### src/rtl/ad9915_pkg.sv
// Shared constants and types for the AD9915 serial-port responder.
package ad9915_pkg;

   localparam int TRANSACTION_LENGTH = 40;
   localparam int INSTR_BITS         = 8;

   localparam logic [6:0] CFR1      = 7'h00;
   localparam logic [6:0] CFR2      = 7'h01;
   localparam logic [6:0] CFR3      = 7'h02;
   localparam logic [6:0] CFR4      = 7'h03;
   localparam logic [6:0] RAMP_LO   = 7'h04;
   localparam logic [6:0] RAMP_HI   = 7'h05;
   localparam logic [6:0] STEP_UP   = 7'h06;
   localparam logic [6:0] STEP_DN   = 7'h07;
   localparam logic [6:0] RAMP_RATE = 7'h08;

   typedef enum logic [1:0] {
      ST_INSTR   = 2'd0,
      ST_DATA_WR = 2'd1,
      ST_DATA_RD = 2'd2
   } resp_state_e;

endpackage

### src/rtl/edge_sync.sv
// Multi-flop synchroniser for one asynchronous pin, with rise/fall detection
// on the synchronised level.
module edge_sync #(
   parameter int   SYNC_STAGES = 2,
   parameter logic RESET_VAL   = 1'b0
) (
   input  logic clk,
   input  logic rst_n,
   input  logic srst,
   input  logic din,
   output logic level,
   output logic rise,
   output logic fall
);

   logic [SYNC_STAGES-1:0] sync_r;
   logic                   prev_r;

   // synchroniser chain plus one delay flop for edge detection
   always_ff @(posedge clk or negedge rst_n) begin
      if (!rst_n) begin
         sync_r <= {SYNC_STAGES{RESET_VAL}};
         prev_r <= RESET_VAL;
      end else if (srst) begin
         sync_r <= {SYNC_STAGES{RESET_VAL}};
         prev_r <= RESET_VAL;
      end else begin
         sync_r <= {sync_r[SYNC_STAGES-2:0], din};
         prev_r <= sync_r[SYNC_STAGES-1];
      end
   end

   assign level = sync_r[SYNC_STAGES-1];
   assign rise  = sync_r[SYNC_STAGES-1] & ~prev_r;
   assign fall  = ~sync_r[SYNC_STAGES-1] & prev_r;

endmodule

### src/rtl/ad9915_spi_responder.sv
// DDS serial-port emulator: decodes 40-bit instruction+data frames into a shadow
// register bank, commits shadow to active on IO_Update, and serves reads on SDO.
module ad9915_spi_responder
   import ad9915_pkg::*;
#(
   parameter int NUM_REGS    = 16,
   parameter int SYNC_STAGES = 2
) (
   input  logic        clk,
   input  logic        rst_n,
   input  logic        srst,
   input  logic        sclk,
   input  logic        ncs,
   input  logic        sdio,
   input  logic        sync_io,
   input  logic        io_update,
   output logic        sdo,
   input  logic [3:0]  rd_addr,
   output logic [31:0] rd_data,
   output logic        wr_valid,
   output logic [6:0]  wr_addr,
   output logic [31:0] wr_data,
   output logic        update,
   output logic        error
);

   localparam int         ADDR_W     = $clog2(NUM_REGS);
   localparam logic [5:0] INSTR_LAST = 6'(INSTR_BITS - 1);
   localparam logic [5:0] XFER_LAST  = 6'(TRANSACTION_LENGTH - 1);

   function automatic logic in_range(input logic [6:0] a);
      return {25'd0, a} < 32'(NUM_REGS);
   endfunction

   logic sclk_lvl_s, sclk_rise_s, sclk_fall_s, ncs_lvl_s, ncs_rise_s, ncs_fall_s;
   logic sync_lvl_s, sync_rise_s, sync_fall_s, upd_lvl_s, upd_rise_s, upd_fall_s;
   logic unused_s;

   edge_sync #(.SYNC_STAGES(SYNC_STAGES), .RESET_VAL(1'b0)) u_sclk (.clk(clk), .rst_n(rst_n), .srst(srst),
      .din(sclk), .level(sclk_lvl_s), .rise(sclk_rise_s), .fall(sclk_fall_s));
   edge_sync #(.SYNC_STAGES(SYNC_STAGES), .RESET_VAL(1'b1)) u_ncs (.clk(clk), .rst_n(rst_n), .srst(srst),
      .din(ncs), .level(ncs_lvl_s), .rise(ncs_rise_s), .fall(ncs_fall_s));
   edge_sync #(.SYNC_STAGES(SYNC_STAGES), .RESET_VAL(1'b0)) u_sync (.clk(clk), .rst_n(rst_n), .srst(srst),
      .din(sync_io), .level(sync_lvl_s), .rise(sync_rise_s), .fall(sync_fall_s));
   edge_sync #(.SYNC_STAGES(SYNC_STAGES), .RESET_VAL(1'b0)) u_upd (.clk(clk), .rst_n(rst_n), .srst(srst),
      .din(io_update), .level(upd_lvl_s), .rise(upd_rise_s), .fall(upd_fall_s));

   assign unused_s = ^{sclk_lvl_s, ncs_fall_s, sync_rise_s, sync_fall_s, upd_lvl_s, upd_fall_s};

   resp_state_e            state_r, state_n;
   logic [5:0]             cnt_r, cnt_n;
   logic [SYNC_STAGES-1:0] sdio_sync_r;
   logic [6:0]             addr_r;
   logic [31:0]            data_r, shift_r, rd_data_r, wr_data_r;
   logic [6:0]             wr_addr_r;
   logic                   commit_r, sdo_r, wr_valid_r, update_r, error_r;
   logic [31:0]            shadow_r [NUM_REGS];
   logic [31:0]            active_r [NUM_REGS];

   logic        rise_s, fall_s, abort_s, sdio_s, commit_ok_s;
   logic [7:0]  instr_next_s;
   logic [31:0] rd_word_s;
   logic        load_instr_s, shift_in_s, enter_rd_s, done_wr_s, shift_out_s;

   // SClk edges only count while the port is selected and not being resynced
   assign rise_s       = sclk_rise_s & ~ncs_lvl_s & ~sync_lvl_s;
   assign fall_s       = sclk_fall_s & ~ncs_lvl_s & ~sync_lvl_s;
   assign abort_s      = (sync_lvl_s | ncs_rise_s) & (cnt_r != 6'd0);
   assign sdio_s       = sdio_sync_r[SYNC_STAGES-1];
   assign instr_next_s = {addr_r, sdio_s};
   assign commit_ok_s  = commit_r & in_range(addr_r);
   assign rd_word_s    = in_range(instr_next_s[6:0]) ? active_r[instr_next_s[ADDR_W-1:0]] : 32'd0;

   // state and bit-counter register
   always_ff @(posedge clk or negedge rst_n) begin
      if (!rst_n) begin
         state_r <= ST_INSTR;
         cnt_r   <= 6'd0;
      end else if (srst) begin
         state_r <= ST_INSTR;
         cnt_r   <= 6'd0;
      end else begin
         state_r <= state_n;
         cnt_r   <= cnt_n;
      end
   end

   // next state; a read holds the counter at 7 so the fall right after the
   // instruction is skipped and the 32 data falls end on the 40th clock
   always_comb begin
      state_n = state_r;
      cnt_n   = cnt_r;
      if (abort_s) begin
         state_n = ST_INSTR;
         cnt_n   = 6'd0;
      end else begin
         case (state_r)
            ST_INSTR: begin
               if (rise_s && cnt_r == INSTR_LAST) begin
                  state_n = instr_next_s[7] ? ST_DATA_RD : ST_DATA_WR;
                  cnt_n   = instr_next_s[7] ? cnt_r : cnt_r + 6'd1;
               end else if (rise_s) begin
                  cnt_n = cnt_r + 6'd1;
               end else begin
                  cnt_n = cnt_r;
               end
            end
            ST_DATA_WR: begin
               if (rise_s && cnt_r == XFER_LAST) begin
                  state_n = ST_INSTR;
                  cnt_n   = 6'd0;
               end else if (rise_s) begin
                  cnt_n = cnt_r + 6'd1;
               end else begin
                  cnt_n = cnt_r;
               end
            end
            ST_DATA_RD: begin
               if (fall_s && cnt_r == XFER_LAST) begin
                  state_n = ST_INSTR;
                  cnt_n   = 6'd0;
               end else if (fall_s) begin
                  cnt_n = cnt_r + 6'd1;
               end else begin
                  cnt_n = cnt_r;
               end
            end
            default: begin
               state_n = ST_INSTR;
               cnt_n   = 6'd0;
            end
         endcase
      end
   end

   // datapath controls decoded from state; an abort suppresses all of them
   always_comb begin
      load_instr_s = 1'b0;
      shift_in_s   = 1'b0;
      enter_rd_s   = 1'b0;
      done_wr_s    = 1'b0;
      shift_out_s  = 1'b0;
      if (abort_s) begin
         load_instr_s = 1'b0;
      end else begin
         case (state_r)
            ST_INSTR: begin
               load_instr_s = rise_s;
               enter_rd_s   = rise_s & (cnt_r == INSTR_LAST) & instr_next_s[7];
            end
            ST_DATA_WR: begin
               shift_in_s = rise_s;
               done_wr_s  = rise_s & (cnt_r == XFER_LAST);
            end
            ST_DATA_RD: shift_out_s = fall_s & (cnt_r != INSTR_LAST);
            default:    load_instr_s = 1'b0;
         endcase
      end
   end

   // serial shifters and registered strobes
   always_ff @(posedge clk or negedge rst_n) begin
      if (!rst_n) begin
         sdio_sync_r <= '0;
         addr_r      <= 7'd0;
         data_r      <= 32'd0;
         shift_r     <= 32'd0;
         sdo_r       <= 1'b0;
         commit_r    <= 1'b0;
         wr_valid_r  <= 1'b0;
         wr_addr_r   <= 7'd0;
         wr_data_r   <= 32'd0;
         update_r    <= 1'b0;
         error_r     <= 1'b0;
      end else if (srst) begin
         sdio_sync_r <= '0;
         addr_r      <= 7'd0;
         data_r      <= 32'd0;
         shift_r     <= 32'd0;
         sdo_r       <= 1'b0;
         commit_r    <= 1'b0;
         wr_valid_r  <= 1'b0;
         wr_addr_r   <= 7'd0;
         wr_data_r   <= 32'd0;
         update_r    <= 1'b0;
         error_r     <= 1'b0;
      end else begin
         sdio_sync_r <= {sdio_sync_r[SYNC_STAGES-2:0], sdio};
         commit_r    <= done_wr_s;
         if (load_instr_s) addr_r <= instr_next_s[6:0];
         if (shift_in_s)   data_r <= {data_r[30:0], sdio_s};
         if (enter_rd_s) begin
            shift_r <= rd_word_s;
            sdo_r   <= rd_word_s[31];
         end else if (shift_out_s) begin
            shift_r <= shift_r << 1;
            sdo_r   <= shift_r[30];
         end
         wr_valid_r <= commit_ok_s;
         if (commit_ok_s) begin
            wr_addr_r <= addr_r;
            wr_data_r <= data_r;
         end
         update_r <= upd_rise_s;
         error_r  <= abort_s | (commit_r & ~in_range(addr_r))
                   | (enter_rd_s & ~in_range(instr_next_s[6:0]));
      end
   end

   // register banks; a write committing with IO_Update is forwarded into the copy
   always_ff @(posedge clk or negedge rst_n) begin
      if (!rst_n) begin
         for (int i = 0; i < NUM_REGS; i++) begin
            shadow_r[i] <= 32'd0;
            active_r[i] <= 32'd0;
         end
         rd_data_r <= 32'd0;
      end else if (srst) begin
         for (int i = 0; i < NUM_REGS; i++) begin
            shadow_r[i] <= 32'd0;
            active_r[i] <= 32'd0;
         end
         rd_data_r <= 32'd0;
      end else begin
         if (commit_ok_s) shadow_r[addr_r[ADDR_W-1:0]] <= data_r;
         if (upd_rise_s) begin
            for (int i = 0; i < NUM_REGS; i++) begin
               if (commit_ok_s && addr_r[ADDR_W-1:0] == ADDR_W'(i)) active_r[i] <= data_r;
               else                                                active_r[i] <= shadow_r[i];
            end
         end
         rd_data_r <= in_range({3'b000, rd_addr}) ? active_r[rd_addr[ADDR_W-1:0]] : 32'd0;
      end
   end

   assign sdo      = sdo_r;
   assign rd_data  = rd_data_r;
   assign wr_valid = wr_valid_r;
   assign wr_addr  = wr_addr_r;
   assign wr_data  = wr_data_r;
   assign update   = update_r;
   assign error    = error_r;

endmodule

### config.mk
export PLATFORM = asap7
export DESIGN_NAME = ad9915_spi_responder
export DESIGN_NICKNAME = d
export VERILOG_FILES = /design/src/rtl/ad9915_pkg.sv /design/src/rtl/edge_sync.sv /design/src/rtl/ad9915_spi_responder.sv
export SDC_FILE = /design/constraint.sdc
export NUM_CORES = 2
export LEC_CHECK = 0
export BUFFER_PORTS_ARGS = -buffer_cell BUFx2_ASAP7_75t_R
export CAP_MARGIN = 20
export CORE_UTILIZATION = 60
export CORNER = BC
export DETAILED_ROUTE_END_ITERATION = 7
export GPL_TIMING_DRIVEN = 1
export PLACE_DENSITY_LB_ADDON = 0.08
export SLEW_MARGIN = 15
export SYNTH_ARGS = -nofsm -noshare
export SYNTH_HDL_FRONTEND = slang
export SYNTH_SLANG_ARGS = --single-unit
### constraint.sdc
# times in ps, capacitances in fF
create_clock -name clk -period 630 [get_ports clk]
set_input_delay 126 -clock clk [delete_from_list [all_inputs] [get_ports clk]]
set_output_delay 126 -clock clk [all_outputs]
set_load 2 [all_outputs]
; Yosys cells after proc, flatten, opt, wreduce, memory -nomap -nowiden
; Cells that the tools add are included.
[totals]
reg_bits = 1191
latchBits = 0
mem_bits_rw = 0
romBits = 0
in_bits = 12
elab_cells = 228
n_memories = 0
[classes]
add_sub_neg = 1
multipliers = 0
div_mod_pow = 0
n_lt_le_gt_ge = 6
eq_ne = 25
n_shift = 0
muxes = 83
bitwise_logic = 30
n_reduce_logical = 30
[op_table]
columns = op, count
row1 = $mux 512, 4
row2 = $mux 32, 27
row3 = $bwmux 512, 1
row4 = $bmux 32 s4, 2
row5 = $demux 32 s4, 1
row6 = $mux 31, 3
row7 = $mux 6, 8
row8 = $eq 4x4->1 const B, 8
row9 = $mux 7, 4
row10 = $mux 2, 11
row11 = $logic_and 1x1->1, 20
row12 = $mux 1, 20
row13 = $pmux 6 s3, 1
row14 = $and 1x1->1, 16
row15 = $eq 4x3->1 const B, 4
row16 = $ge 5x5->1 const B, 3
row17 = $not 4->5, 3
row18 = $lt 7x5->1 const B, 2
row19 = $ne 4x4->1 const B, 3
row20 = $ne 5x5->1 const B, 2
row21 = $eq 4x2->1 const B, 2
row22 = $not 1->1, 8
row23 = $reduce_bool 2->1, 4
row24 = $add 6x1->6 const B, 1
row25 = other kinds (15), 17

; Longest topological paths before layout
[logic_depth]
ltp_word = 11
mapped_depth = 9
ltp_nobuf = 6

; Modules after synthesis
; A second synthesis with hierarchy kept.
[unflattened]
hier_cells = 6558
hier_area_um2 = 932.639
[modules_own_cells]
columns = module, instances, cells_each, area_per_inst_um2, seq_area_each_um2
row1 = ad9915_spi_responder, 1, 6514, 925.407, 447.314
row2 = edge_sync, 4, 11, 1.808, 1.137

; Worst setup path before layout
; Ideal clock, no wire load.
[synth_path]
kind = input to register
startpoint = input rd_addr[0]
endpoint = register rd_data_r[31], in the netlist rd_data[31]
arrival_ps = 269.9
required_time_ps = 615.3
setup_slack_ps = 345.4
cell_stages = 8
path_buffers = 4
path_cell_list = BUFx3 -> BUFx2 -> BUFx3 -> BUFx2 -> AO21x1 -> AO21x1 -> OA211x2 -> OA21x2
[synth_via]
elab_chain_len = 5
[synth_lines]
columns = item, line_no
row1 = from (decl), ad9915_spi_responder.sv:18  ; input logic [3:0] rd_addr,
row2 = $not 4->5 (implied by the code), ad9915_spi_responder.sv:232  ; rd_data_r <= in_range({3'b000, rd_addr}) ? active_r[rd_addr[ADDR_W-1:0]] : 32'd0;
row3 = $bmux 32 s4, ad9915_spi_responder.sv:232
row4 = $mux 32 (implied by the code) (2 in a row), ad9915_spi_responder.sv:232
row5 = $mux 32, ad9915_spi_responder.sv:218  ; end else if (srst) begin
row6 = to (signal assigned), ad9915_spi_responder.sv:232
row7 = to (decl), ad9915_spi_responder.sv:54  ; logic [31:0] data_r, shift_r, rd_data_r, wr_data_r;
; Every way passes these cells. The select of a mux whose other input is x is not followed.
; A chain may end at the register's enable or synchronous reset.

; Final worst setup path
[layout_path]
startpoint = register addr_r[0]
endpoint = register active_r[286] in the netlist's numbering
[layout_via]
elab_chain_len = 6
elab_cells_between_ends = 7
cone_classes = order compare (1) / eq/ne (1) / mux (3) / bitwise (1) / reduce/logical (1)
[layout_lines]
columns = item, line_no
row1 = from (decl), ad9915_spi_responder.sv:53  ; logic [6:0] addr_r;
row2 = from (signal assigned), ad9915_spi_responder.sv:190  ; if (load_instr_s) addr_r <= instr_next_s[6:0];
row3 = $lt 7x5->1, ad9915_spi_responder.sv:32  ; return {25'd0, a} < 32'(NUM_REGS);
row4 = $and 1x1->1, ad9915_spi_responder.sv:71  ; assign commit_ok_s = commit_r & in_range(addr_r);
row5 = $logic_and 1x1->1 *, ad9915_spi_responder.sv:228  ; if (commit_ok_s && addr_r[ADDR_W-1:0] == ADDR_W'(i)) active_r[i] <= data_r;
row6 = $mux 32 *, ad9915_spi_responder.sv:228
row7 = $mux 512 *, ad9915_spi_responder.sv:226  ; if (upd_rise_s) begin
row8 = $mux 512 *, ad9915_spi_responder.sv:218
row9 = "to (signal, indexed assignment)", ad9915_spi_responder.sv:228
row10 = "to (signal, indexed assignment)", ad9915_spi_responder.sv:229  ; else active_r[i] <= shadow_r[i];
row11 = to (decl), ad9915_spi_responder.sv:58  ; logic [31:0] active_r [NUM_REGS];
; Mark *: on every way between the ends. The rest lies on a longest branch, timed or not. The select of a mux whose other input is x is not followed.

==> results.sh <==
export IMPL_net_count_reported_at_finish=6789
export IMPL_fin_tns_setup_ps=0
export IMPL_setup_worst_path_start_class="register"
export IMPL_postLayoutCellArea_um2=965
export IMPL_critical_path_arrival_ps=525
export IMPL_gp_congestion=0.588
export IMPL_power_switching_share=0.337
export IMPL_syn_instance_count=5881
export IMPL_numCtsBuffers=60
export IMPL_clock_power_share=0.510
export IMPL_cts_root_to_sink_buffers=3
export IMPL_synth_ff_latch_count=1191
export IMPL_grt_first_pass_wirelength_mm=35.5
export IMPL_power_share_sequential=0.379
export IMPL_ys_seq_area_frac=0.501
export IMPL_grt_overflow_total=0
export IMPL_areaGrowthSynthToFinish_pct=7.16
export IMPL_fmax_ghz=2.18
export IMPL_run_status="completed"
export IMPL_critical_path_reg2reg_startpoint="addr_r[0]$_DFFE_PN0P_"
export IMPL_most_common_layout_cells="DFFASRHQNx1_ASAP7_75t_R, TIEHIx1_ASAP7_75t_R, NOR2x1_ASAP7_75t_R"
export IMPL_die_w_um=40.7
export IMPL_detailedPlacementHpwl_mm=14.3
export IMPL_post_cts_resized=0
export IMPL_route_antenna_remaining_nets=0
export IMPL_die_height_um=40.7
export IMPL_power_leakage_nw=445
export IMPL_capturing_instance_or_port_of_the_critical_path="active_r[286]$_DFFE_PN0P_"
export IMPL_timing_clock_skew_ps=12.5
export IMPL_worst_skew_pair_late_latency_ps=91
export IMPL_hold_violations=0
export IMPL_port_buffers=86
export IMPL_cp_startpoint="addr_r[0]$_DFFE_PN0P_"
export IMPL_ctsRootBufferMaster="BUFx8_ASAP7_75t_R"
export IMPL_design_power_total_mw=4.09
export IMPL_clock_sinks=1191
export IMPL_worst_path_fanout_max=20
export IMPL_ff2ff_path_depth=6
export IMPL_drt_pre_antenna_iters=4
export IMPL_yosys_warnings=1
export IMPL_tritoncts_clock_tree="built"
export IMPL_fill_cell_total_of_the_finished_layout=7824
export IMPL_hold_path_class="register to register"
export IMPL_dr_wl_m4_mm=4.39
export IMPL_m3_wirelength_mm=12.4
export IMPL_maxCapViolations=0
export IMPL_cts_hold_fix_buffers=0
export IMPL_detailed_place_area_um2=938
export IMPL_cts_max_level=2
export IMPL_die_area_mm2=0.00166
export IMPL_setup_worst_path_end_class="register"
export IMPL_net_switching_power_mw=1.38
export IMPL_fin_crit_sh=0.727
export IMPL_post_route_cells_drive_above_1_share=0.250
export IMPL_timing_final_max_slew_violations=0
export IMPL_crit_reg2reg_capture="active_r[286]$_DFFE_PN0P_"
export IMPL_wire_per_inst_um=3.50
export IMPL_start_util=0.603
export IMPL_power_combinational_fraction=0.111
export IMPL_vias=64400
export IMPL_ff_latch_area_um2=451
export IMPL_postRouteWirelength_mm=25.1
export IMPL_grt_setup_unrepaired="no"
export IMPL_grt_util_all_layers=0.177
export IMPL_maxUsedRoutingLayer="M7"
export IMPL_postCtsSetupRepairBufs=0
export IMPL_setup_violations=0
export IMPL_vias_per_cell=8.96
export IMPL_multiInputGateArea_um2=387
export IMPL_drcViolationCount=0
export IMPL_num_io_pins=87
export IMPL_wl_m2_mm=7.78
export IMPL_reg2reg_slack_ps=172
export IMPL_drt_iter0_drc=2068
export IMPL_maximum_vdd_ir_drop_mv=2.98
export IMPL_worst_setup_path_type="register to register"
export IMPL_number_of_global_route_vias_before_repair=54000
export IMPL_synthDistinctLibCells=44
export IMPL_synth_cell_area_um2=901
export IMPL_core_region_area_mm2=0.00149
export IMPL_final_period_minus_worst_setup_slack_ps=458
export IMPL_path_clk_slew_ps=15
export IMPL_crit_required_ps=697
export IMPL_pin_count_of_the_biggest_net_entering_global_routing=110
export IMPL_rows=143
export IMPL_worst_slew_pin_transition_ps=289
export IMPL_cellPowerDensity_mw_per_mm2=4240
export IMPL_insertedDiodeCount=0
export IMPL_synth_avg_cell_area_um2=0.153
export IMPL_relSlewSlack=0.0966
export IMPL_cell_internal_pwr_mw=2.71
-- Yosys cell counts, drive strengths merged --
cell type	n	share of area
DFFASRHQN	1191	0.50
AO21	681	0.070
NOR2	621	0.060
OAI22	578	0.094
BUF	577	0.051
AND2	568	0.055
OA211	407	0.053
INV	378	0.018
NAND2	361	0.035
OR3	141	0.014
OAI21	75	0.0097
AND3	51	0.0052
AO221	51	0.0083
OA21	50	0.0057
OR2	33	0.0032
AO32	30	0.0039
AO22	27	0.0039
AND4	18	0.0022
OA22	12	0.0019
OR4	6	0.00068
AND5	4	0.00052
AOI211	4	0.00078
OR5	4	0.00052
AOI21	3	0.00039
AOI22	3	0.00049
XNOR2	3	0.00053
NAND3	1	0.00018
OA31	1	0.00024
TIEHI	1	0.000049
XOR2	1	0.00018
-- state kept, by name (all words and copies together), names as in the netlist, 2 cells and up --
signal and flops:
u_ncs.sync_r 2, cnt_r 6, wr_data 32, u_sync.sync_r 2
active_r 512, state_r 2, shift_r 31, u_upd.sync_r 2
u_sclk.sync_r 2, data_r 32, wr_addr 7, rd_data 32
shadow_r 512, sdio_sync_r 2, addr_r 7
-- final cells by class --
| type | instances | area share |
|---|---|---|
| inverter | 378 | 0.0172 |
| clock buffer | 89 | 0.0238 |
| clock inverter | 24 | 0.00222 |
| sequential | 1191 | 0.468 |
| multi-input combinational | 3734 | 0.401 |
| tap | 358 | 0.0108 |
| tie | 1191 | 0.0540 |
| timing repair buffer | 221 | 0.0229 |
-- worst max-delay path, cell delays in order (launching register included) --
cell	delay, ps
DFFASRHQNx1_ASAP7_75t_R	100
BUFx6f_ASAP7_75t_R	39
OR2x2_ASAP7_75t_R	49
OR3x1_ASAP7_75t_R	92
BUFx3_ASAP7_75t_R	46
AO21x2_ASAP7_75t_R	36
OAI22x1_ASAP7_75t_R	10
-- logic make-up (layout without fill, tap and decap cells) --
family          count (synthesis)  in the layout  share of synthesized area
compound gates               1922           1922                      0.252
other cells                     1           1191                  0.0000486
buf+inv                       955            712                     0.0689
xor+xnor                        4              4                   0.000712
flops                        1191           1191                      0.501
simple gates                 1808           1808                      0.177
-- metal layers --
metal / GRT usage / vias to the layer above
M3: 0.365 / 6352
M4: 0.0590 / 482
M7: 0 / -
M6: 0 / 2
M5: 0.0230 / 18
M1: - / 20700
M2: 0.424 / 36800
-- per-stage QoR --
step	hold WS, ps	instances	setup WS [ps]	util
2_1_floorplan	31.6	7071	345	-
3_3_place_gp	32.6	7066	175	0.627
3_5_place_dp	32.6	7067	170	0.628
4_1_cts	32.9	7180	195	0.644
5_1_grt	35.2	7186	176	0.646
6_report	34.2	7186	172	0.646
-- power by group through the flow --
stage               Combinational (mW)  Sequential [mW]  Clock (mW)
global route                     0.468             1.55        2.16
finish                           0.453             1.55        2.09
CTS                              0.437             1.56        2.08
detailed placement               0.436             1.60           0
global placement                 0.435             1.60           0
floorplan                        0.330             1.60           0
-- how the worst min path moves through the flow --
stage | from | to | cells past startpoint
after CTS | u_ncs.sync_r[0]$_DFF_PN1_ | u_ncs.sync_r[1]$_DFF_PN1_ | 1
after global routing | u_upd.sync_r[0]$_DFF_PN0_ | u_upd.sync_r[1]$_DFF_PN0_ | 1
final | u_ncs.sync_r[0]$_DFF_PN1_ | u_ncs.sync_r[1]$_DFF_PN1_ | 1
after global placement | u_ncs.sync_r[0]$_DFF_PN1_ | u_ncs.sync_r[1]$_DFF_PN1_ | 1
after floorplan | u_ncs.sync_r[0]$_DFF_PN1_ | u_ncs.sync_r[1]$_DFF_PN1_ | 1
after detailed placement | u_ncs.sync_r[0]$_DFF_PN1_ | u_ncs.sync_r[1]$_DFF_PN1_ | 1
(Power assumes the default switching activity.)
